**src/rtl/ddr_arb_pkg.sv**
```systemverilog
// Shared definitions for the two-port DDR local-interface arbiter.
package ddr_arb_pkg;

    localparam int DEF_ADDR_W = 25;
    localparam int DEF_DATA_W = 32;
    localparam int DEF_BE_W   = 4;
    localparam int DEF_MAX_RD = 8;

    typedef enum logic {
        ST_IDLE  = 1'b0,
        ST_ISSUE = 1'b1
    } state_t;

    typedef logic port_t;

endpackage

```
**src/rtl/ddr_rd_tag_fifo.sv**
```systemverilog
// Read-tag FIFO: remembers which port issued each outstanding read, in issue order.
module ddr_rd_tag_fifo #(
    parameter int DEPTH = 8,
    parameter int CNT_W = $clog2(DEPTH) + 1
) (
    input  logic             clk,
    input  logic             rst,
    input  logic             push,
    input  logic             push_tag,
    input  logic             pop,
    output logic             head_tag,
    output logic             full,
    output logic             empty,
    output logic [CNT_W-1:0] count
);
    localparam int PTR_W = $clog2(DEPTH);

    logic [DEPTH-1:0] mem_q, mem_d;
    logic [PTR_W-1:0] wr_ptr_q, wr_ptr_d, rd_ptr_q, rd_ptr_d;
    logic [CNT_W-1:0] count_q, count_d;
    logic             do_push, do_pop;

    always_ff @(posedge clk or posedge rst) begin
        if (rst) begin
            mem_q    <= '0;
            wr_ptr_q <= '0;
            rd_ptr_q <= '0;
            count_q  <= '0;
        end else begin
            mem_q    <= mem_d;
            wr_ptr_q <= wr_ptr_d;
            rd_ptr_q <= rd_ptr_d;
            count_q  <= count_d;
        end
    end

    // Pointers wrap naturally because DEPTH is a power of two.
    always_comb begin
        do_push  = push && !full;
        do_pop   = pop && !empty;
        mem_d    = mem_q;
        wr_ptr_d = wr_ptr_q;
        rd_ptr_d = rd_ptr_q;
        if (do_push) begin
            mem_d[wr_ptr_q] = push_tag;
            wr_ptr_d        = wr_ptr_q + PTR_W'(1);
        end
        if (do_pop) begin
            rd_ptr_d = rd_ptr_q + PTR_W'(1);
        end
        count_d = count_q + CNT_W'(do_push) - CNT_W'(do_pop);
    end

    assign full     = (count_q == CNT_W'(DEPTH));
    assign empty    = (count_q == '0);
    assign count    = count_q;
    assign head_tag = mem_q[rd_ptr_q];

endmodule

```
**src/rtl/ddr_local_arbiter.sv**
```systemverilog
// Round-robin arbiter sharing the DDR controller local port between two requesters.
// state    | meaning
// ST_IDLE  | no command presented; pick a winner when a port is eligible
// ST_ISSUE | command held on local_* until local_ready accepts it
module ddr_local_arbiter
    import ddr_arb_pkg::*;
#(
    parameter int ADDR_W = DEF_ADDR_W,
    parameter int DATA_W = DEF_DATA_W,
    parameter int BE_W   = DEF_BE_W,
    parameter int MAX_RD = DEF_MAX_RD
) (
    input  logic                  clk,
    input  logic                  reset,
    input  logic                  rq0_read,
    input  logic                  rq0_write,
    input  logic [ADDR_W-1:0]     rq0_addr,
    input  logic [DATA_W-1:0]     rq0_wdata,
    input  logic [BE_W-1:0]       rq0_be,
    output logic                  rq0_ack,
    output logic                  rq0_rdata_valid,
    input  logic                  rq1_read,
    input  logic                  rq1_write,
    input  logic [ADDR_W-1:0]     rq1_addr,
    input  logic [DATA_W-1:0]     rq1_wdata,
    input  logic [BE_W-1:0]       rq1_be,
    output logic                  rq1_ack,
    output logic                  rq1_rdata_valid,
    output logic [DATA_W-1:0]     rq_rdata,
    input  logic                  local_init_done,
    input  logic                  local_ready,
    input  logic [DATA_W-1:0]     local_rdata,
    input  logic                  local_rdata_valid,
    output logic                  local_read_req,
    output logic                  local_write_req,
    output logic                  local_burstbegin,
    output logic [ADDR_W-1:0]     local_address,
    output logic [DATA_W-1:0]     local_wdata,
    output logic [BE_W-1:0]       local_be,
    output logic                  local_size,
    output logic [$clog2(MAX_RD):0] rd_outstanding,
    output logic                  rd_err
);
    localparam int CNT_W = $clog2(MAX_RD) + 1;

    state_t            state_q, state_d;
    port_t             win_q, win_d, rr_q, rr_d, sel;
    logic              rd_q, rd_d, wr_q, wr_d;
    logic [ADDR_W-1:0] addr_q, addr_d;
    logic [DATA_W-1:0] wdata_q, wdata_d, rdata_q, rdata_d;
    logic [BE_W-1:0]   be_q, be_d;
    logic [1:0]        rdv_q, rdv_d, elig;
    logic              err_q, err_d;
    logic              accept, push, pop, rd_ok, load, sel_wr;
    logic              fifo_full, fifo_empty, head_tag;
    logic [CNT_W-1:0]  fifo_count;

    ddr_rd_tag_fifo #(.DEPTH(MAX_RD), .CNT_W(CNT_W)) u_tag_fifo (
        .clk      (clk),
        .rst      (reset),
        .push     (push),
        .push_tag (win_q),
        .pop      (pop),
        .head_tag (head_tag),
        .full     (fifo_full),
        .empty    (fifo_empty),
        .count    (fifo_count)
    );

    always_ff @(posedge clk or posedge reset) begin
        if (reset) begin
            state_q <= ST_IDLE;
            win_q   <= 1'b0;
            rr_q    <= 1'b0;
            rd_q    <= 1'b0;
            wr_q    <= 1'b0;
            addr_q  <= '0;
            wdata_q <= '0;
            be_q    <= '0;
            rdv_q   <= '0;
            rdata_q <= '0;
            err_q   <= 1'b0;
        end else begin
            state_q <= state_d;
            win_q   <= win_d;
            rr_q    <= rr_d;
            rd_q    <= rd_d;
            wr_q    <= wr_d;
            addr_q  <= addr_d;
            wdata_q <= wdata_d;
            be_q    <= be_d;
            rdv_q   <= rdv_d;
            rdata_q <= rdata_d;
            err_q   <= err_d;
        end
    end

    always_comb begin
        accept = (state_q == ST_ISSUE) && local_ready;
        push   = accept && rd_q;
        // A read loaded while another read is being pushed must still find a free tag slot.
        rd_ok  = !fifo_full && !(push && (fifo_count == CNT_W'(MAX_RD - 1)));
        elig[0] = rq0_write || (rq0_read && rd_ok);
        elig[1] = rq1_write || (rq1_read && rd_ok);
        if (accept) begin
            elig[win_q] = 1'b0;
        end
        if (!local_init_done) begin
            elig = '0;
        end
        sel    = (elig == 2'b11) ? rr_q : elig[1];
        sel_wr = sel ? rq1_write : rq0_write;

        state_d = state_q;
        win_d   = win_q;
        rr_d    = rr_q;
        rd_d    = rd_q;
        wr_d    = wr_q;
        addr_d  = addr_q;
        wdata_d = wdata_q;
        be_d    = be_q;
        load    = 1'b0;
        unique case (state_q)
            ST_IDLE: begin
                load = |elig;
            end
            ST_ISSUE: begin
                if (accept) begin
                    rr_d = ~win_q;
                    if (|elig) begin
                        load = 1'b1;
                    end else begin
                        rd_d    = 1'b0;
                        wr_d    = 1'b0;
                        state_d = ST_IDLE;
                    end
                end
            end
            default: state_d = ST_IDLE;
        endcase
        if (load) begin
            state_d = ST_ISSUE;
            win_d   = sel;
            wr_d    = sel_wr;
            rd_d    = !sel_wr;
            addr_d  = sel ? rq1_addr  : rq0_addr;
            wdata_d = sel ? rq1_wdata : rq0_wdata;
            be_d    = sel ? rq1_be    : rq0_be;
        end
    end

    always_comb begin
        pop   = local_rdata_valid && !fifo_empty;
        rdv_d = '0;
        if (pop) begin
            rdv_d[head_tag] = 1'b1;
        end
        err_d   = err_q || (local_rdata_valid && fifo_empty);
        rdata_d = local_rdata_valid ? local_rdata : rdata_q;
    end

    always_comb begin
        rq0_ack          = accept && !win_q;
        rq1_ack          = accept && win_q;
        rq0_rdata_valid  = rdv_q[0];
        rq1_rdata_valid  = rdv_q[1];
        rq_rdata         = rdata_q;
        local_read_req   = rd_q;
        local_write_req  = wr_q;
        local_burstbegin = rd_q || wr_q;
        local_address    = addr_q;
        local_wdata      = wdata_q;
        local_be         = be_q;
        local_size       = 1'b1;
        rd_outstanding   = fifo_count;
        rd_err           = err_q;
    end

endmodule

```
**config.mk**
```make
export PLATFORM = ihp-sg13g2
export DESIGN_NAME = ddr_local_arbiter
export DESIGN_NICKNAME = d
export VERILOG_FILES = /design/src/rtl/ddr_arb_pkg.sv /design/src/rtl/ddr_rd_tag_fifo.sv /design/src/rtl/ddr_local_arbiter.sv
export SDC_FILE = /design/constraint.sdc
export NUM_CORES = 1
export LEC_CHECK = 0
export BUFFER_PORTS_ARGS = -buffer_cell sg13g2_buf_2
export CAP_MARGIN = 20
export CORE_MARGIN = 20
export CORE_UTILIZATION = 40
export CTS_CLUSTER_DIAMETER = 100
export DETAILED_ROUTE_END_ITERATION = 7
export GPL_ROUTABILITY_DRIVEN = 1
export GPL_TIMING_DRIVEN = 0
export PLACE_DENSITY = 0.69
export RECOVER_POWER = 50
export SLEW_MARGIN = 20
export SYNTH_ARGS = -nofsm -noshare
export SYNTH_HDL_FRONTEND = slang
export SYNTH_SLANG_ARGS = --single-unit
```
**constraint.sdc**
```tcl
create_clock -name clk -period 2.8 [get_ports clk]
set_input_delay 0.28 -clock clk [delete_from_list [all_inputs] [get_ports clk]]
set_output_delay 0.28 -clock clk [all_outputs]
set_load 0.1 [all_outputs]
```
## Yosys cells after proc, flatten, opt, wreduce, memory -nomap -nowiden

Cells that the tools add are included.
Widths: inputs -> output; s select.

- Bits of input ports: 163
- Register bits: 119
- Logic and storage cells: 92
- Output and inout port bits: 106

- Reductions and logical operators: 30
- $add $sub $neg: 4
- Bitwise operators: 4
- Muxes and demuxes: 28
- $lt $le $gt $ge: 7
- Equal/unequal tests: 4

Operator list:

| cell | number |
|---|---|
| $mux 32 | 1 |
| $mux 25 | 1 |
| $mux 1 | 16 |
| $logic_and 1x1->1 | 15 |
| $bwmux 8 | 1 |
| $lt 3x4->1 const B | 2 |
| $add 3x1->3 const B | 2 |
| $mux 2 | 3 |
| $logic_not 1->1 | 5 |
| $add 4x1->4 | 1 |
| $eq 4x3->1 const B | 1 |
| $eq 4x4->1 const B | 1 |
| $logic_not 4->1 | 1 |
| $logic_or 1x1->1 | 4 |
| $lt 1x2->1 const B | 2 |
| $mux 4 | 1 |
| $reduce_bool 2->1 | 2 |
| $sub 4x1->4 | 1 |
| $bmux 1 s3 | 1 |
| $demux 1 s3 | 1 |
| $ge 3x1->1 const B | 1 |
| $reduce_and 3->1 | 1 |
| $and 2x2->2 | 1 |
| $demux 1 s1 | 2 |
| 8 further kinds | 10 |

## Logic depth before layout (Yosys ltp)

Gate-level depths: netlist of run 1.

- Depth in word-level cells: 16
- Gate-level depth with buffers: 9

## Hierarchy

From an unflattened synthesis of run 1, not the netlist that was laid out.

- Cell total of the unflattened synthesis: 717
- Area total of the unflattened synthesis: 12389.9 um^2

By module, submodules not included:

| module | area each (um^2) | seq. area each (um^2) | instances | cells each |
|---|---|---|---|---|
| ddr_local_arbiter | 10564.7 | 4947.9 | 1 | 625 |
| ddr_rd_tag_fifo | 1825.2 | 881.8 | 1 | 92 |

## Worst setup path before layout of run 1

No wires, ideal clock.

- Kind: reg-to-reg
- Start point: register u_tag_fifo.count_q[0], in the netlist u_tag_fifo.count[0]
- End point: register addr_q[10], in the netlist local_address[10]
- Data required time: 2.674 ns
- Period minus slack after synthesis: 1.876 ns
- Slack: 0.924 ns
- Arrival: 1.750 ns
- Stages on the path, launching flop included: 10
- Path buffers: 3
- Cells stage by stage: dfrbpq_1 > buf_4 > nand3_1 > or3_1 > a21o_1 > a221oi_1 > buf_8 > buf_8 > mux2_1 > mux2_1

- Word-level cells in the longest chain between the ends: 13
- Elaborated cells between the ends (all ways): 20

Ends and longest elaborated chain:

| what | line | source |
|---|---|---|
| start: declaration | ddr_rd_tag_fifo.sv:20 | `logic [CNT_W-1:0] count_q, count_d;` |
| start signal: assignment | ddr_rd_tag_fifo.sv:33 | `count_q <= count_d;` |
| $eq 4x3->1 | ddr_local_arbiter.sv:102 | `rd_ok = !fifo_full && !(push && (fifo_count == CNT_W'(MAX_RD - 1)));` |
| $logic_and 1x1->1 | ddr_local_arbiter.sv:102 |  |
| $logic_not 1->1 | ddr_local_arbiter.sv:102 |  |
| $logic_and 1x1->1 (*) | ddr_local_arbiter.sv:102 |  |
| $logic_and 1x1->1, on equally long branches | ddr_local_arbiter.sv:103, ddr_local_arbiter.sv:104 |  |
| $logic_or 1x1->1, on equally long branches | ddr_local_arbiter.sv:103, ddr_local_arbiter.sv:104 |  |
| $and 2x2->2 (no source line) | - |  |
| $mux 2 (*) | ddr_local_arbiter.sv:105 | `if (accept) begin` |
| $mux 2 (*) | ddr_local_arbiter.sv:108 | `if (!local_init_done) begin` |
| $reduce_or 2->1 | ddr_local_arbiter.sv:125, ddr_local_arbiter.sv:130 |  |
| $mux 1 | ddr_local_arbiter.sv:130 | `if (\|elig) begin` |
| $mux 1 | ddr_local_arbiter.sv:128 | `if (accept) begin` |
| $pmux 1 s2 | ddr_local_arbiter.sv:123 | `unique case (state_q)` |
| end signal: assignment | ddr_local_arbiter.sv:89 | `addr_q <= addr_d;` |
| end: declaration | ddr_local_arbiter.sv:49 | `logic [ADDR_W-1:0] addr_q, addr_d;` |

Every way passes the cells marked *; elsewhere a longest branch is shown, timed or not.
A chain may end at the register's enable or synchronous reset.

## Worst setup path in the final report of run 1

- Start point: register u_tag_fifo.count_q[1], in the netlist u_tag_fifo.count[1]
- End point: register addr_q[18], in the netlist local_address[18]

Same word-level chain as after synthesis.

==> impl_metrics.prom, run 1 <==
# TYPE chip_impl_metric gauge
chip_impl_info{name="run_status",value="finished with violations"} 1
chip_impl_info{name="violations",value="max-fanout violations"} 1
chip_impl_metric{name="syn_nets",unit=""} 562
chip_impl_metric{name="post-route-util",unit=""} 0.578
chip_impl_metric{name="cts-htree-levels",unit=""} 5
chip_impl_metric{name="synthesized_area_fraction_occupied_by_ao_oa_aoi_and_oai_cells",unit=""} 0.0227
chip_impl_metric{name="critical_path_required",unit="ps"} 3040
chip_impl_info{name="timing.hold.worst.class",value="primary input to flip-flop"} 1
chip_impl_metric{name="placeableCoreArea",unit="mm²"} 0.0245
chip_impl_info{name="cp_cell_sequence",value="nor3_1 > a21oi_1 > a21o_1 > a221oi_1 > buf_8 > buf_1 > buf_8 > buf_1 > mux2_1 > mux2_1"} 1
chip_impl_metric{name="synth-warning-count",unit=""} 1
chip_impl_metric{name="grtUsageTotal",unit=""} 0.0839
chip_impl_info{name="kind_of_launch_point_of_the_worst_setup_path",value="flip-flop"} 1
chip_impl_info{name="largest_family_of_logic_cells_by_synthesized_area",value="multiplexers"} 1
chip_impl_metric{name="post_synth_num_cell_types",unit=""} 28
chip_impl_metric{name="timing_hold_violations_final",unit=""} 0
chip_impl_metric{name="antenna_found_initial",unit=""} 0
chip_impl_metric{name="antenna_left",unit=""} 0
chip_impl_info{name="root_buffer",value="buf_8"} 1
chip_impl_metric{name="layout.nets",unit=""} 917
chip_impl_metric{name="synth.avg_cell_area",unit="µm²"} 25.2
chip_impl_metric{name="drt_iter0_drc",unit=""} 139
chip_impl_metric{name="p_leak",unit="nW"} 775
chip_impl_info{name="rsz0062_at_grt",value="no"} 1
chip_impl_metric{name="globalplace.congestion",unit=""} 0.610
chip_impl_info{name="worst-setup-path-type",value="flip-flop to flip-flop"} 1
chip_impl_metric{name="worst_setup_hold_path_clk_slew",unit="ps"} 20
chip_impl_info{name="cts_tree",value="done"} 1
chip_impl_metric{name="holdBufCountCts",unit=""} 0
chip_impl_metric{name="port_buffers",unit=""} 266
chip_impl_metric{name="clockBufferDepth",unit=""} 3
chip_impl_metric{name="setup_violations",unit=""} 0
chip_impl_metric{name="detailed_place_hpwl",unit="µm"} 20100
chip_impl_metric{name="worst_slew_margin_rel",unit=""} 0.821
chip_impl_metric{name="cts.repair_timing.setup_buffer_count",unit=""} 0
chip_impl_metric{name="worst_path_largest_cell_delay",unit="ps"} 340
chip_impl_metric{name="finClkSkew",unit="ps"} 6.59
chip_impl_metric{name="vias_in_the_first_global_route",unit=""} 4829
chip_impl_metric{name="cts-buffers-inserted",unit=""} 49
chip_impl_metric{name="synth.cell_area",unit="mm²"} 0.0101
chip_impl_metric{name="synthesized_area_fraction_occupied_by_and_or_nand_nor_cells",unit=""} 0.0420
chip_impl_metric{name="portion_of_netlist_area_occupied_by_mux_cells",unit=""} 0.307
chip_impl_metric{name="finalSetupTns",unit="ps"} 0
chip_impl_metric{name="post-synth-top-area-fraction",unit=""} 0.579
chip_impl_metric{name="max_cap_violations",unit=""} 0
chip_impl_metric{name="routed_wire_length_per_instance",unit="µm"} 32.7
chip_impl_metric{name="min_tclk_post_route",unit="ps"} 2400
chip_impl_metric{name="layout_cells_excl_fill",unit=""} 761
chip_impl_metric{name="initial_core_util",unit=""} 0.410
chip_impl_metric{name="gr-total-overflow",unit=""} 0
chip_impl_metric{name="critPathMaxFanout",unit=""} 8
chip_impl_metric{name="max_freq",unit="MHz"} 416
chip_impl_metric{name="postRouteWirelength",unit="µm"} 24900
chip_impl_metric{name="insertedDiodeCount",unit=""} 0
chip_impl_metric{name="ctsResizeCount",unit=""} 0
chip_impl_metric{name="layout-drive-gt1-share",unit=""} 0.361
chip_impl_info{name="yosys.area.top_type",value="dfrbpq_1"} 1
chip_impl_metric{name="post-place-cells",unit=""} 702
chip_impl_metric{name="route.vias.total",unit=""} 4241
chip_impl_metric{name="ir_worst_vdd",unit="V"} 0.00579
chip_impl_metric{name="die_h",unit="µm"} 199
chip_impl_metric{name="hold-worst-slack",unit="ps"} 103
chip_impl_metric{name="cp_data_arrival_time",unit="ps"} 2650
chip_impl_info{name="synth_top_cells_by_area",value="dfrbpq_1 58%, mux2_1 30%, buf_8 1.6%"} 1
chip_impl_info{name="cp_top_family",value="buffers and inverters"} 1
chip_impl_metric{name="wire_length_of_the_first_global_routing_pass",unit="µm"} 36400
chip_impl_info{name="endpoint_kind",value="flip-flop"} 1
chip_impl_metric{name="stdcell_area",unit="mm²"} 0.0142
chip_impl_metric{name="dpl_cell_area",unit="mm²"} 0.0127
chip_impl_metric{name="setup_ws",unit="ps"} 395
chip_impl_metric{name="post_synth_inst_count",unit=""} 399
chip_impl_metric{name="grt_start_max_net_pins",unit=""} 17
chip_impl_metric{name="post-route-period-util",unit=""} 0.859
chip_impl_metric{name="drc_errors",unit=""} 0
chip_impl_metric{name="wp_buf_inv",unit=""} 4
chip_impl_metric{name="clkLatencyLatePin",unit="ps"} 370
chip_impl_metric{name="die_area",unit="mm²"} 0.0394
chip_impl_metric{name="design.portCount",unit=""} 269
chip_impl_metric{name="fin_total_pwr",unit="mW"} 7.97
chip_impl_metric{name="std_cell_rows",unit=""} 41
chip_impl_metric{name="floorplan.tapcells",unit=""} 0
chip_impl_metric{name="pre_cts_setup_slack",unit="ps"} 250
chip_impl_metric{name="clock-sinks",unit=""} 119
chip_impl_metric{name="drv_fanout",unit=""} 1
chip_impl_metric{name="drt_first_pass_iters",unit=""} 4
chip_impl_metric{name="routed_via_density",unit=""} 5.57
chip_impl_metric{name="drv_slew",unit=""} 0
chip_impl_metric{name="synth-xor-area-share",unit=""} 0.0115
chip_impl_metric{name="synth_seq_cells",unit=""} 119
chip_impl_metric{name="power.density",unit="mW/mm²"} 561
chip_impl_metric{name="worstMarginPinSlew",unit="ps"} 449
chip_impl_info{name="critical_path.slowest_cell",value="buf_1"} 1
chip_impl_metric{name="seq_area_frac_synth",unit=""} 0.579
chip_impl_metric{name="area_growth_syn_to_layout",unit="%"} 41.1
chip_impl_metric{name="die_w",unit="µm"} 199
==> path summary, 6_finish.rpt <==
kind,from,end,slack (ps),cells past startpoint
min in group asynchronous,reset,local_wdata[13]$_DFFE_PP0P_,330,3
hold / removal,local_rdata[24],rq_rdata[24]$_DFFE_PP0P_,100,2
hold reg to reg,rd_err$_DFF_PP0_,rd_err$_DFF_PP0_,280,1
setup / recovery,u_tag_fifo.count[1]$_DFF_PP0_,local_address[18]$_DFFE_PP0P_,400,10
setup reg to reg,u_tag_fifo.count[1]$_DFF_PP0_,local_address[18]$_DFFE_PP0P_,400,10
max in group asynchronous,reset,local_address[6]$_DFFE_PP0P_,1660,6
==> layout by cell type (no fill, tap or decap), types with 2 or more instances in the layout <==
master and n:
buf_1 105, nand3b_1 4, mux4_1 2, a22oi_1 3, nand2_1 8, buf_2 218, buf_16 16, a21oi_1 7
and2_1 3, xnor2_1 6, buf_8 40, nand3_1 8, dfrbpq_1 119, nor3_1 2, nor2b_1 5, o21ai_1 6
xor2_1 2, a21o_1 5, inv_1 16, nand2b_1 4, mux2_1 166, nor2_1 10
==> state kept, by name, indices dropped and copies added, names as in the netlist <==
| register | cells |
|---|---|
| rd_err | 1 |
| rr_q | 1 |
| local_wdata | 32 |
| u_tag_fifo.wr_ptr_q | 3 |
| rdv_q | 2 |
| local_read_req | 1 |
| win_q | 1 |
| local_write_req | 1 |
| rq_rdata | 32 |
| u_tag_fifo.mem_q | 8 |
| state_q | 1 |
| u_tag_fifo.rd_ptr_q | 3 |
| local_be | 4 |
| local_address | 25 |
| u_tag_fifo.count | 4 |
==> cell families after synthesis <==
group,Yosys count
compound gates,22
xor+xnor,8
mux,168
simple gates,47
buf+inv,34
other cells,1
flops,119
==> synthesized netlist by cell type <==
cell      number
a21o_1         5
a21oi_1        7
a221oi_1       1
a22oi_1        3
and2_1         3
and3_1         1
buf_1         12
buf_2          7
buf_4          1
buf_8          7
dfrbpq_1     119
inv_1          7
mux2_1       166
mux4_1         2
nand2_1        8
nand2b_1       4
nand3_1        8
nand3b_1       4
nor2_1        10
nor2b_1        5
nor3_1         1
nor3_2         1
o21ai_1        6
or2_1          1
or3_1          1
tiehi          1
xnor2_1        6
xor2_1         2
==> worst register-to-register path, stage by stage, from the launching register on <==
cell and delay, ps:
dfrbpq_1 220, nor3_1 280, a21oi_1 150, a21o_1 160
a221oi_1 200, buf_8 130, buf_1 340, buf_8 190
buf_1 260, mux2_1 240, mux2_1 120
==> cell type report <==
cell class,instances,area (µm²)
fillers,1250,10400
tie cells,1,7.26
clock buffers,49,1500
repair buffers,304,2590
plain buffers,27,330
clock inverters,9,49.0
flip-flops and latches,119,5830
inverters,7,38.1
multi-input cells,245,3850
==> power by group <==
group	internal, mW	switching [mW]
Combinational	0.708	1.81
Clock	1.70	0.657
Sequential	2.93	0.166
Total	5.33	2.63
==> routing by layer <==
metal	part of all wire	track usage	routed length (µm)	vias up
Metal5	0	0	0	-
Metal4	0.0057	0.000908	142	0
Metal3	0.48	0.143	12000	31
Metal1	-	-	-	2239
Metal2	0.51	0.197	12700	1971
(Power assumes the default switching activity.)
==> run 2, diff against run 1 <==
- ABC_CLOCK_PERIOD_IN_PS: not set -> 2800
- BUFFER_PORTS_ARGS: -buffer_cell sg13g2_buf_2 -> not set
- CORE_UTILIZATION: 40 -> 33
- DONT_BUFFER_PORTS: not set -> 1
- PLACE_DENSITY: 0.69 -> not set
==> run 2 against run 1 <==
Effect of this change:
- the run still ends with max-fanout violations unresolved
- die area increased by 17%
- total power decreased by 3.1%
- sequential share of layout area rose by 8.0 points
- core utilization down 18 points
- maximum frequency shrank 6.8%
- sequential power up 46%
- setup slack worse by 170 ps
==> impl_metrics.prom, run 2 (synthesis results as in run 1) <==
# TYPE chip_impl_metric gauge
chip_impl_info{name="run_status",value="finished with violations"} 1
chip_impl_info{name="violations",value="max-fanout violations"} 1
chip_impl_metric{name="power.density",unit="mW/mm²"} 650
chip_impl_metric{name="die_w",unit="µm"} 215
chip_impl_metric{name="drt_first_pass_iters",unit=""} 4
chip_impl_metric{name="insertedDiodeCount",unit=""} 0
chip_impl_metric{name="grtUsageTotal",unit=""} 0.0662
chip_impl_info{name="cp_top_family",value="buffers and inverters"} 1
chip_impl_metric{name="clockBufferDepth",unit=""} 3
chip_impl_metric{name="layout.nets",unit=""} 650
chip_impl_metric{name="post-place-cells",unit=""} 434
chip_impl_metric{name="area_growth_syn_to_layout",unit="%"} 18.2
chip_impl_info{name="root_buffer",value="buf_8"} 1
chip_impl_metric{name="grt_start_max_net_pins",unit=""} 17
chip_impl_metric{name="globalplace.congestion",unit=""} 0.609
chip_impl_info{name="cp_cell_sequence",value="nand3_1 > or3_1 > a21o_1 > a221oi_1 > buf_8 > buf_2 > buf_8 > buf_1 > mux2_1 > mux2_1"} 1
chip_impl_metric{name="detailed_place_hpwl",unit="µm"} 18800
chip_impl_info{name="critical_path.slowest_cell",value="dfrbpq_1"} 1
chip_impl_metric{name="antenna_left",unit=""} 0
chip_impl_metric{name="postRouteWirelength",unit="µm"} 23600
chip_impl_metric{name="max_freq",unit="MHz"} 388
chip_impl_metric{name="initial_core_util",unit=""} 0.339
chip_impl_metric{name="timing_hold_violations_final",unit=""} 0
chip_impl_metric{name="worst_setup_hold_path_clk_slew",unit="ps"} 20
chip_impl_metric{name="die_h",unit="µm"} 215
chip_impl_info{name="layout_common_cells",value="166 x mux2_1, 117 x dfrbpq_1, 48 x buf_1, 40 x buf_8"} 1
chip_impl_metric{name="port_buffers",unit=""} 0
chip_impl_info{name="endpoint_kind",value="flip-flop"} 1
chip_impl_metric{name="layout_cells_excl_fill",unit=""} 494
chip_impl_metric{name="std_cell_rows",unit=""} 45
chip_impl_metric{name="clock-sinks",unit=""} 119
chip_impl_metric{name="critPathMaxFanout",unit=""} 8
chip_impl_metric{name="vias_in_the_first_global_route",unit=""} 3770
chip_impl_metric{name="die_area",unit="mm²"} 0.0461
chip_impl_metric{name="worstMarginPinSlew",unit="ps"} 891
chip_impl_metric{name="stdcell_area",unit="mm²"} 0.0119
chip_impl_metric{name="cts-buffers-inserted",unit=""} 49
chip_impl_metric{name="routed_wire_length_per_instance",unit="µm"} 47.7
chip_impl_metric{name="floorplan.tapcells",unit=""} 0
chip_impl_metric{name="cts-htree-levels",unit=""} 5
chip_impl_metric{name="post-route-util",unit=""} 0.401
chip_impl_metric{name="drc_errors",unit=""} 0
chip_impl_metric{name="setup_violations",unit=""} 0
chip_impl_info{name="cts_tree",value="done"} 1
chip_impl_info{name="rsz0062_at_grt",value="no"} 1
chip_impl_metric{name="wire_length_of_the_first_global_routing_pass",unit="µm"} 32800
chip_impl_metric{name="dpl_cell_area",unit="mm²"} 0.0103
chip_impl_metric{name="p_leak",unit="nW"} 1210
chip_impl_metric{name="antenna_found_initial",unit=""} 0
chip_impl_metric{name="gr-total-overflow",unit=""} 0
chip_impl_metric{name="drv_slew",unit=""} 0
chip_impl_info{name="most_common_cell_after_layout_fill_and_taps_aside",value="mux2_1"} 1
chip_impl_metric{name="wp_buf_inv",unit=""} 4
chip_impl_info{name="kind_of_launch_point_of_the_worst_setup_path",value="flip-flop"} 1
chip_impl_metric{name="design.portCount",unit=""} 269
chip_impl_metric{name="route.vias.total",unit=""} 3432
chip_impl_metric{name="drv_fanout",unit=""} 1
chip_impl_metric{name="placeableCoreArea",unit="mm²"} 0.0296
chip_impl_metric{name="routed_via_density",unit=""} 6.95
chip_impl_metric{name="critical_path_required",unit="ps"} 3040
chip_impl_metric{name="cts.repair_timing.setup_buffer_count",unit=""} 0
chip_impl_metric{name="finClkSkew",unit="ps"} 8.91
chip_impl_metric{name="cp_data_arrival_time",unit="ps"} 2820
chip_impl_metric{name="worst_slew_margin_rel",unit=""} 0.645
chip_impl_metric{name="drt_iter0_drc",unit=""} 160
chip_impl_metric{name="min_tclk_post_route",unit="ps"} 2580
chip_impl_metric{name="layout-drive-gt1-share",unit=""} 0.138
chip_impl_info{name="timing.hold.worst.class",value="primary input to flip-flop"} 1
chip_impl_metric{name="max_cap_violations",unit=""} 0
chip_impl_metric{name="ir_worst_vdd",unit="V"} 0.00422
chip_impl_info{name="worst-setup-path-type",value="flip-flop to flip-flop"} 1
chip_impl_metric{name="worst_path_largest_cell_delay",unit="ps"} 540
chip_impl_metric{name="fin_total_pwr",unit="mW"} 7.72
chip_impl_metric{name="post-route-period-util",unit=""} 0.921
chip_impl_metric{name="clkLatencyLatePin",unit="ps"} 370
chip_impl_metric{name="setup_ws",unit="ps"} 221
chip_impl_metric{name="pre_cts_setup_slack",unit="ps"} -66.0
run 2: cell count changes in the layout (fill, tap and decap cells not counted):
| cell | before | now |
|---|---|---|
| buf_1 | 105 | 48 |
| dfrbpq_1 | 119 | 117 |
| dfrbpq_2 | 0 | 2 |
| nor3_2 | 0 | 1 |
| buf_2 | 218 | 8 |
| nor3_1 | 2 | 1 |
run 2: through the flow:
step	hold slack, ps	setup TNS [ps]
after CTS	19.1	0
final	42.4	0
after detailed placement	281	-1030
after global routing	4.04	0
after global placement	278	-44130
after floorplan	266	0
run 2: cell type report:
class                   instances  area, µm²
fillers                      1709      17800
flip-flops and latches        119       5830
multi-input cells             245       3860
clock inverters                 9       49.0
inverters                       7       38.1
tie cells                       1       7.26
plain buffers                  27        330
clock buffers                  49       1500
repair buffers                 37        270
run 2: routing by layer:
| metal | global-route usage | vias to the layer above | routed length (µm) |
|---|---|---|---|
| Metal5 | 0 | - | 0 |
| Metal1 | - | 1712 | - |
| Metal4 | 0 | 0 | 280 |
| Metal2 | 0.152 | 1661 | 11800 |
| Metal3 | 0.116 | 59 | 11500 |
run 2: what timing repair did:
action | 4_1_cts | 5_1_grt
endpoints found under the setup margin | 31 | 1
resized for setup | 1 | 2
hold buffers | 0 | 0
run 2: path summary, 6_finish.rpt:
kind,startpoint,end,slack [ps],cells after the start
setup / recovery,u_tag_fifo.count[1]$_DFF_PP0_,local_address[5]$_DFFE_PP0P_,220,10
hold / removal,local_rdata[10],rq_rdata[10]$_DFFE_PP0P_,40,1
setup reg to reg,u_tag_fifo.count[1]$_DFF_PP0_,local_address[5]$_DFFE_PP0P_,220,10
hold reg to reg,u_tag_fifo.wr_ptr_q[0]$_DFFE_PP0P_,u_tag_fifo.wr_ptr_q[0]$_DFFE_PP0P_,280,1
max in group asynchronous,reset,rq_rdata[17]$_DFFE_PP0P_,1810,5
min in group asynchronous,reset,local_wdata[12]$_DFFE_PP0P_,260,2
run 2: worst reg2reg max path: cells and delay by family (launching register included):
kind / cells / stage delay, ps
flops: 1 / 540
mux: 2 / 340
compound gates: 2 / 350
simple gates: 2 / 490
buf+inv: 4 / 730
run 2: power by group:
part           internal [mW]  switching, mW  total (mW)
combinational          0.500          0.343       0.843
sequential              2.93           1.58        4.51
clock                   1.70          0.672        2.37
total                   5.13           2.59        7.72
==> run 3, diff against run 2 <==
- ABC_AREA: not set -> 1
==> run 3 against run 2 <==
Effect of this change:
- the run still ends with max-fanout violations unresolved
- sequential share of layout area is 5.2 points lower
- via count is 49% higher
- setup slack better by 50 ps
- die area is 8.7% higher
- flip-flop and latch count stayed put
- synthesized cell count is 88% higher
- maximum frequency is 2.0% higher
- critical path type unchanged
==> impl_metrics.prom, run 3 <==
# TYPE chip_impl_metric gauge
chip_impl_metric{name="drv_fanout",unit=""} 1
chip_impl_metric{name="vias_in_the_first_global_route",unit=""} 5352
chip_impl_info{name="post_synth_most_frequent_cells",value="205 x nand2_1, 142 x inv_1, 140 x nand3_1"} 1
chip_impl_metric{name="synth.avg_cell_area",unit="µm²"} 14.8
chip_impl_metric{name="cts-buffers-inserted",unit=""} 49
chip_impl_info{name="kind_of_launch_point_of_the_worst_setup_path",value="flip-flop"} 1
chip_impl_metric{name="power.sequential.fraction",unit=""} 0.593
chip_impl_metric{name="area_growth_syn_to_layout",unit="%"} 19.2
chip_impl_metric{name="design.portCount",unit=""} 269
chip_impl_metric{name="finClkSkew",unit="ps"} 13.1
chip_impl_metric{name="die_area",unit="mm²"} 0.0500
chip_impl_metric{name="clockBufferDepth",unit=""} 3
chip_impl_metric{name="max_cap_violations",unit=""} 0
chip_impl_metric{name="insertedDiodeCount",unit=""} 0
chip_impl_metric{name="setup_violations",unit=""} 0
chip_impl_metric{name="cts-htree-levels",unit=""} 5
chip_impl_metric{name="die_w",unit="µm"} 224
chip_impl_info{name="worst-setup-path-type",value="flip-flop to flip-flop"} 1
chip_impl_metric{name="antenna_found_initial",unit=""} 0
chip_impl_metric{name="critical_path_required",unit="ps"} 3040
chip_impl_metric{name="p_clk_frac",unit=""} 0.274
chip_impl_metric{name="cp_data_arrival_time",unit="ps"} 2770
chip_impl_metric{name="globalplace.congestion",unit=""} 0.622
chip_impl_metric{name="switching_share",unit=""} 0.390
chip_impl_metric{name="detailroute.wirelength.metal4",unit="µm"} 438
chip_impl_metric{name="post-synth-top-area-fraction",unit=""} 0.523
chip_impl_metric{name="min_tclk_post_route",unit="ps"} 2530
chip_impl_metric{name="metal3WireLength",unit="µm"} 15000
chip_impl_metric{name="port_buffers",unit=""} 0
chip_impl_metric{name="drc_errors",unit=""} 0
chip_impl_metric{name="synthesized_area_fraction_occupied_by_and_or_nand_nor_cells",unit=""} 0.274
chip_impl_metric{name="std_cell_rows",unit=""} 47
chip_impl_info{name="maxUsedRoutingLayer",value="Metal5"} 1
chip_impl_metric{name="seq_area_frac_synth",unit=""} 0.523
chip_impl_metric{name="worst_path_largest_cell_delay",unit="ps"} 480
chip_impl_metric{name="drt_first_pass_iters",unit=""} 4
chip_impl_info{name="yosysMostFrequentCell",value="nand2_1"} 1
chip_impl_info{name="cp_cell_sequence",value="buf_8 > nor2_2 > nand3_1 > nand3_1 > nand2_2 > nand3_1 > buf_8 > buf_1 > nand2_2 > buf_8 > buf_1 > buf_8 > buf_1 > nand2_1 > nand3_1 > nand2_1"} 1
chip_impl_metric{name="worstMarginPinSlew",unit="ps"} 583
chip_impl_info{name="synthFlopType",value="dfrbpq_1"} 1
chip_impl_metric{name="synth_seq_cells",unit=""} 119
chip_impl_info{name="cts_tree",value="done"} 1
chip_impl_metric{name="floorplan.tapcells",unit=""} 0
chip_impl_info{name="layout_common_cells",value="205 x nand2_1, 151 x inv_1, 140 x nand3_1, 119 x dfrbpq_1, 73 x buf_1"} 1
chip_impl_metric{name="gr-total-overflow",unit=""} 0
chip_impl_metric{name="worst_setup_hold_path_clk_slew",unit="ps"} 20
chip_impl_metric{name="p_leak",unit="nW"} 1300
chip_impl_metric{name="syn_nets",unit=""} 915
chip_impl_metric{name="routed_wire_length_per_instance",unit="µm"} 33.1
chip_impl_metric{name="max_freq",unit="MHz"} 395
chip_impl_metric{name="postRouteWirelength",unit="µm"} 29000
chip_impl_metric{name="route.vias.total",unit=""} 5102
chip_impl_metric{name="net-switching-power",unit="mW"} 3.39
chip_impl_info{name="endpoint_kind",value="flip-flop"} 1
chip_impl_metric{name="wire_length_of_the_first_global_routing_pass",unit="µm"} 42400
chip_impl_metric{name="synthesized_area_fraction_occupied_by_ao_oa_aoi_and_oai_cells",unit=""} 0.0176
chip_impl_metric{name="min_path_cells",unit=""} 1
chip_impl_metric{name="post_synth_inst_count",unit=""} 752
chip_impl_metric{name="synth.cell_area",unit="mm²"} 0.0111
chip_impl_metric{name="critPathMaxFanout",unit=""} 8
chip_impl_metric{name="die_h",unit="µm"} 224
chip_impl_metric{name="drt_iter0_drc",unit=""} 190
chip_impl_info{name="most_common_cell_after_layout_fill_and_taps_aside",value="nand2_1"} 1
chip_impl_metric{name="wl_metal2",unit="µm"} 13600
chip_impl_info{name="largest_family_of_logic_cells_by_synthesized_area",value="simple AND/OR/NAND/NOR gates"} 1
chip_impl_metric{name="synth-xor-area-share",unit=""} 0.0156
chip_impl_metric{name="placeableCoreArea",unit="mm²"} 0.0326
chip_impl_metric{name="ir_worst_vdd",unit="V"} 0.00802
chip_impl_metric{name="portion_of_netlist_area_occupied_by_mux_cells",unit=""} 0.0521
chip_impl_info{name="root_buffer",value="buf_8"} 1
chip_impl_metric{name="routed_via_density",unit=""} 5.82
chip_impl_metric{name="filler_cell_count",unit=""} 1970
chip_impl_metric{name="worst-r2r-cell-count",unit=""} 16
chip_impl_metric{name="worst_slew_margin_rel",unit=""} 0.767
chip_impl_metric{name="layout.nets",unit=""} 1033
chip_impl_info{name="yosys.area.top_type",value="dfrbpq_1"} 1
chip_impl_info{name="rsz0062_at_grt",value="no"} 1
chip_impl_metric{name="initial_core_util",unit=""} 0.342
chip_impl_metric{name="internal_power",unit="mW"} 5.29
chip_impl_metric{name="fin_total_pwr",unit="mW"} 8.68
chip_impl_metric{name="clkLatencyLatePin",unit="ps"} 370
chip_impl_metric{name="drv_slew",unit=""} 0
chip_impl_metric{name="detailed_place_hpwl",unit="µm"} 23300
chip_impl_metric{name="post-route-period-util",unit=""} 0.903
chip_impl_metric{name="antenna_left",unit=""} 0
chip_impl_metric{name="synth-warning-count",unit=""} 1
chip_impl_metric{name="layout-drive-gt1-share",unit=""} 0.100
chip_impl_metric{name="cts.repair_timing.setup_buffer_count",unit=""} 0
chip_impl_metric{name="hold-worst-slack",unit="ps"} 45.1
chip_impl_metric{name="timing_hold_violations_final",unit=""} 0
chip_impl_metric{name="grtUsageTotal",unit=""} 0.0768
chip_impl_metric{name="clock-sinks",unit=""} 119
chip_impl_info{name="timing.hold.worst.class",value="primary input to flip-flop"} 1
chip_impl_info{name="critical_path.slowest_cell",value="dfrbpq_1"} 1
chip_impl_metric{name="post_synth_num_cell_types",unit=""} 26
chip_impl_info{name="violations",value="max-fanout violations"} 1
chip_impl_info{name="synth_top_cells_by_area",value="dfrbpq_1 52%, nand2_1 13%, nand3_1 11%"} 1
chip_impl_metric{name="multi_input_comb_area",unit="mm²"} 0.00401
chip_impl_metric{name="pwr-share-comb",unit=""} 0.133
chip_impl_metric{name="area_taken_by_flip_flops_and_latches",unit="mm²"} 0.00583
chip_impl_metric{name="post-route-util",unit=""} 0.407
chip_impl_metric{name="power.density",unit="mW/mm²"} 654
chip_impl_info{name="run_status",value="finished with violations"} 1
chip_impl_metric{name="grt_start_max_net_pins",unit=""} 17
-- run 3: changes by cell type after synthesis, sizes merged, moves of 5 or more --
| cell | previous run | this run |
|---|---|---|
| a21o | 5 | 0 |
| a21oi | 7 | 12 |
| buf | 27 | 43 |
| inv | 7 | 145 |
| mux2 | 166 | 32 |
| nand2 | 8 | 209 |
| nand3 | 8 | 140 |
| nor2 | 10 | 19 |
-- run 3: metal layers --
layer / GRT usage / vias to the layer above
Metal1: - / 2656
Metal2: 0.169 / 2382
Metal3: 0.141 / 62
Metal4: 0 / 2
Metal5: 0 / -
-- run 3: logic make-up after synthesis --
kind of cell,Yosys count
compound gates,21
buf+inv,188
mux,32
flops,119
other cells,1
simple gates,379
xor+xnor,12
-- run 3: through the flow --
step / worst slack (ps) / instances / TNS, ps / area, µm²
2_1_floorplan: 273 / 752 / 0 / 11100
3_3_place_gp: -582 / 752 / -60900 / 11100
3_5_place_dp: 49.3 / 809 / 0 / 11600
4_1_cts: 82.0 / 867 / 0 / 13100
5_1_grt: 9.07 / 877 / 0 / 13300
6_report: 272 / 877 / 0 / 13300
-- run 3: what timing repair did --
item                                    4_1_cts  5_1_grt
hold buffers                                  0       10
gates resized for setup                       0        2
endpoints found under the setup margin        0       48
hold endpoints to repair                      0       10
-- run 3: layout make-up --
cell class / instances / area share
clock inverter: 9 / 0.00369
clock buffer: 49 / 0.113
buffer: 43 / 0.0375
inverter: 145 / 0.0601
sequential: 119 / 0.439
multi-input combinational: 444 / 0.302
tie: 1 / 0.000547
timing repair buffer: 67 / 0.0435
-- run 3: worst paths after layout --
path	start	endpoint	slack (ps)
worst min register to register	u_tag_fifo.mem_q[7]$_DFFE_PP0P_	u_tag_fifo.mem_q[7]$_DFFE_PP0P_	290
worst min-delay path	local_rdata[10]	rq_rdata[10]$_DFFE_PP0P_	50
worst max register to register	u_tag_fifo.count[1]$_DFF_PP0_	local_wdata[26]$_DFFE_PP0P_	270
worst max-delay path	u_tag_fifo.count[1]$_DFF_PP0_	local_wdata[26]$_DFFE_PP0P_	270
max in group asynchronous	reset	u_tag_fifo.rd_ptr_q[1]$_DFFE_PP0P_	1640
min in group asynchronous	reset	local_address[9]$_DFFE_PP0P_	270
-- run 3: power groups by stage --
| stage | Clock (mW) | Sequential [mW] | Combinational (mW) |
|---|---|---|---|
| after floorplan | 0 | 5.01 | 0.874 |
| after global placement | 0 | 5.21 | 1.06 |
| after detailed placement | 0 | 5.18 | 1.16 |
| after CTS | 2.41 | 5.17 | 1.15 |
| after global routing | 2.51 | 5.22 | 1.32 |
| final | 2.38 | 5.15 | 1.15 |
-- run 3: critical path: cells and delay by family (launching register included) --
| kind | cells | cell delay (ps) |
|---|---|---|
| flops | 1 | 480 |
| simple gates | 9 | 740 |
| buf+inv | 7 | 1160 |
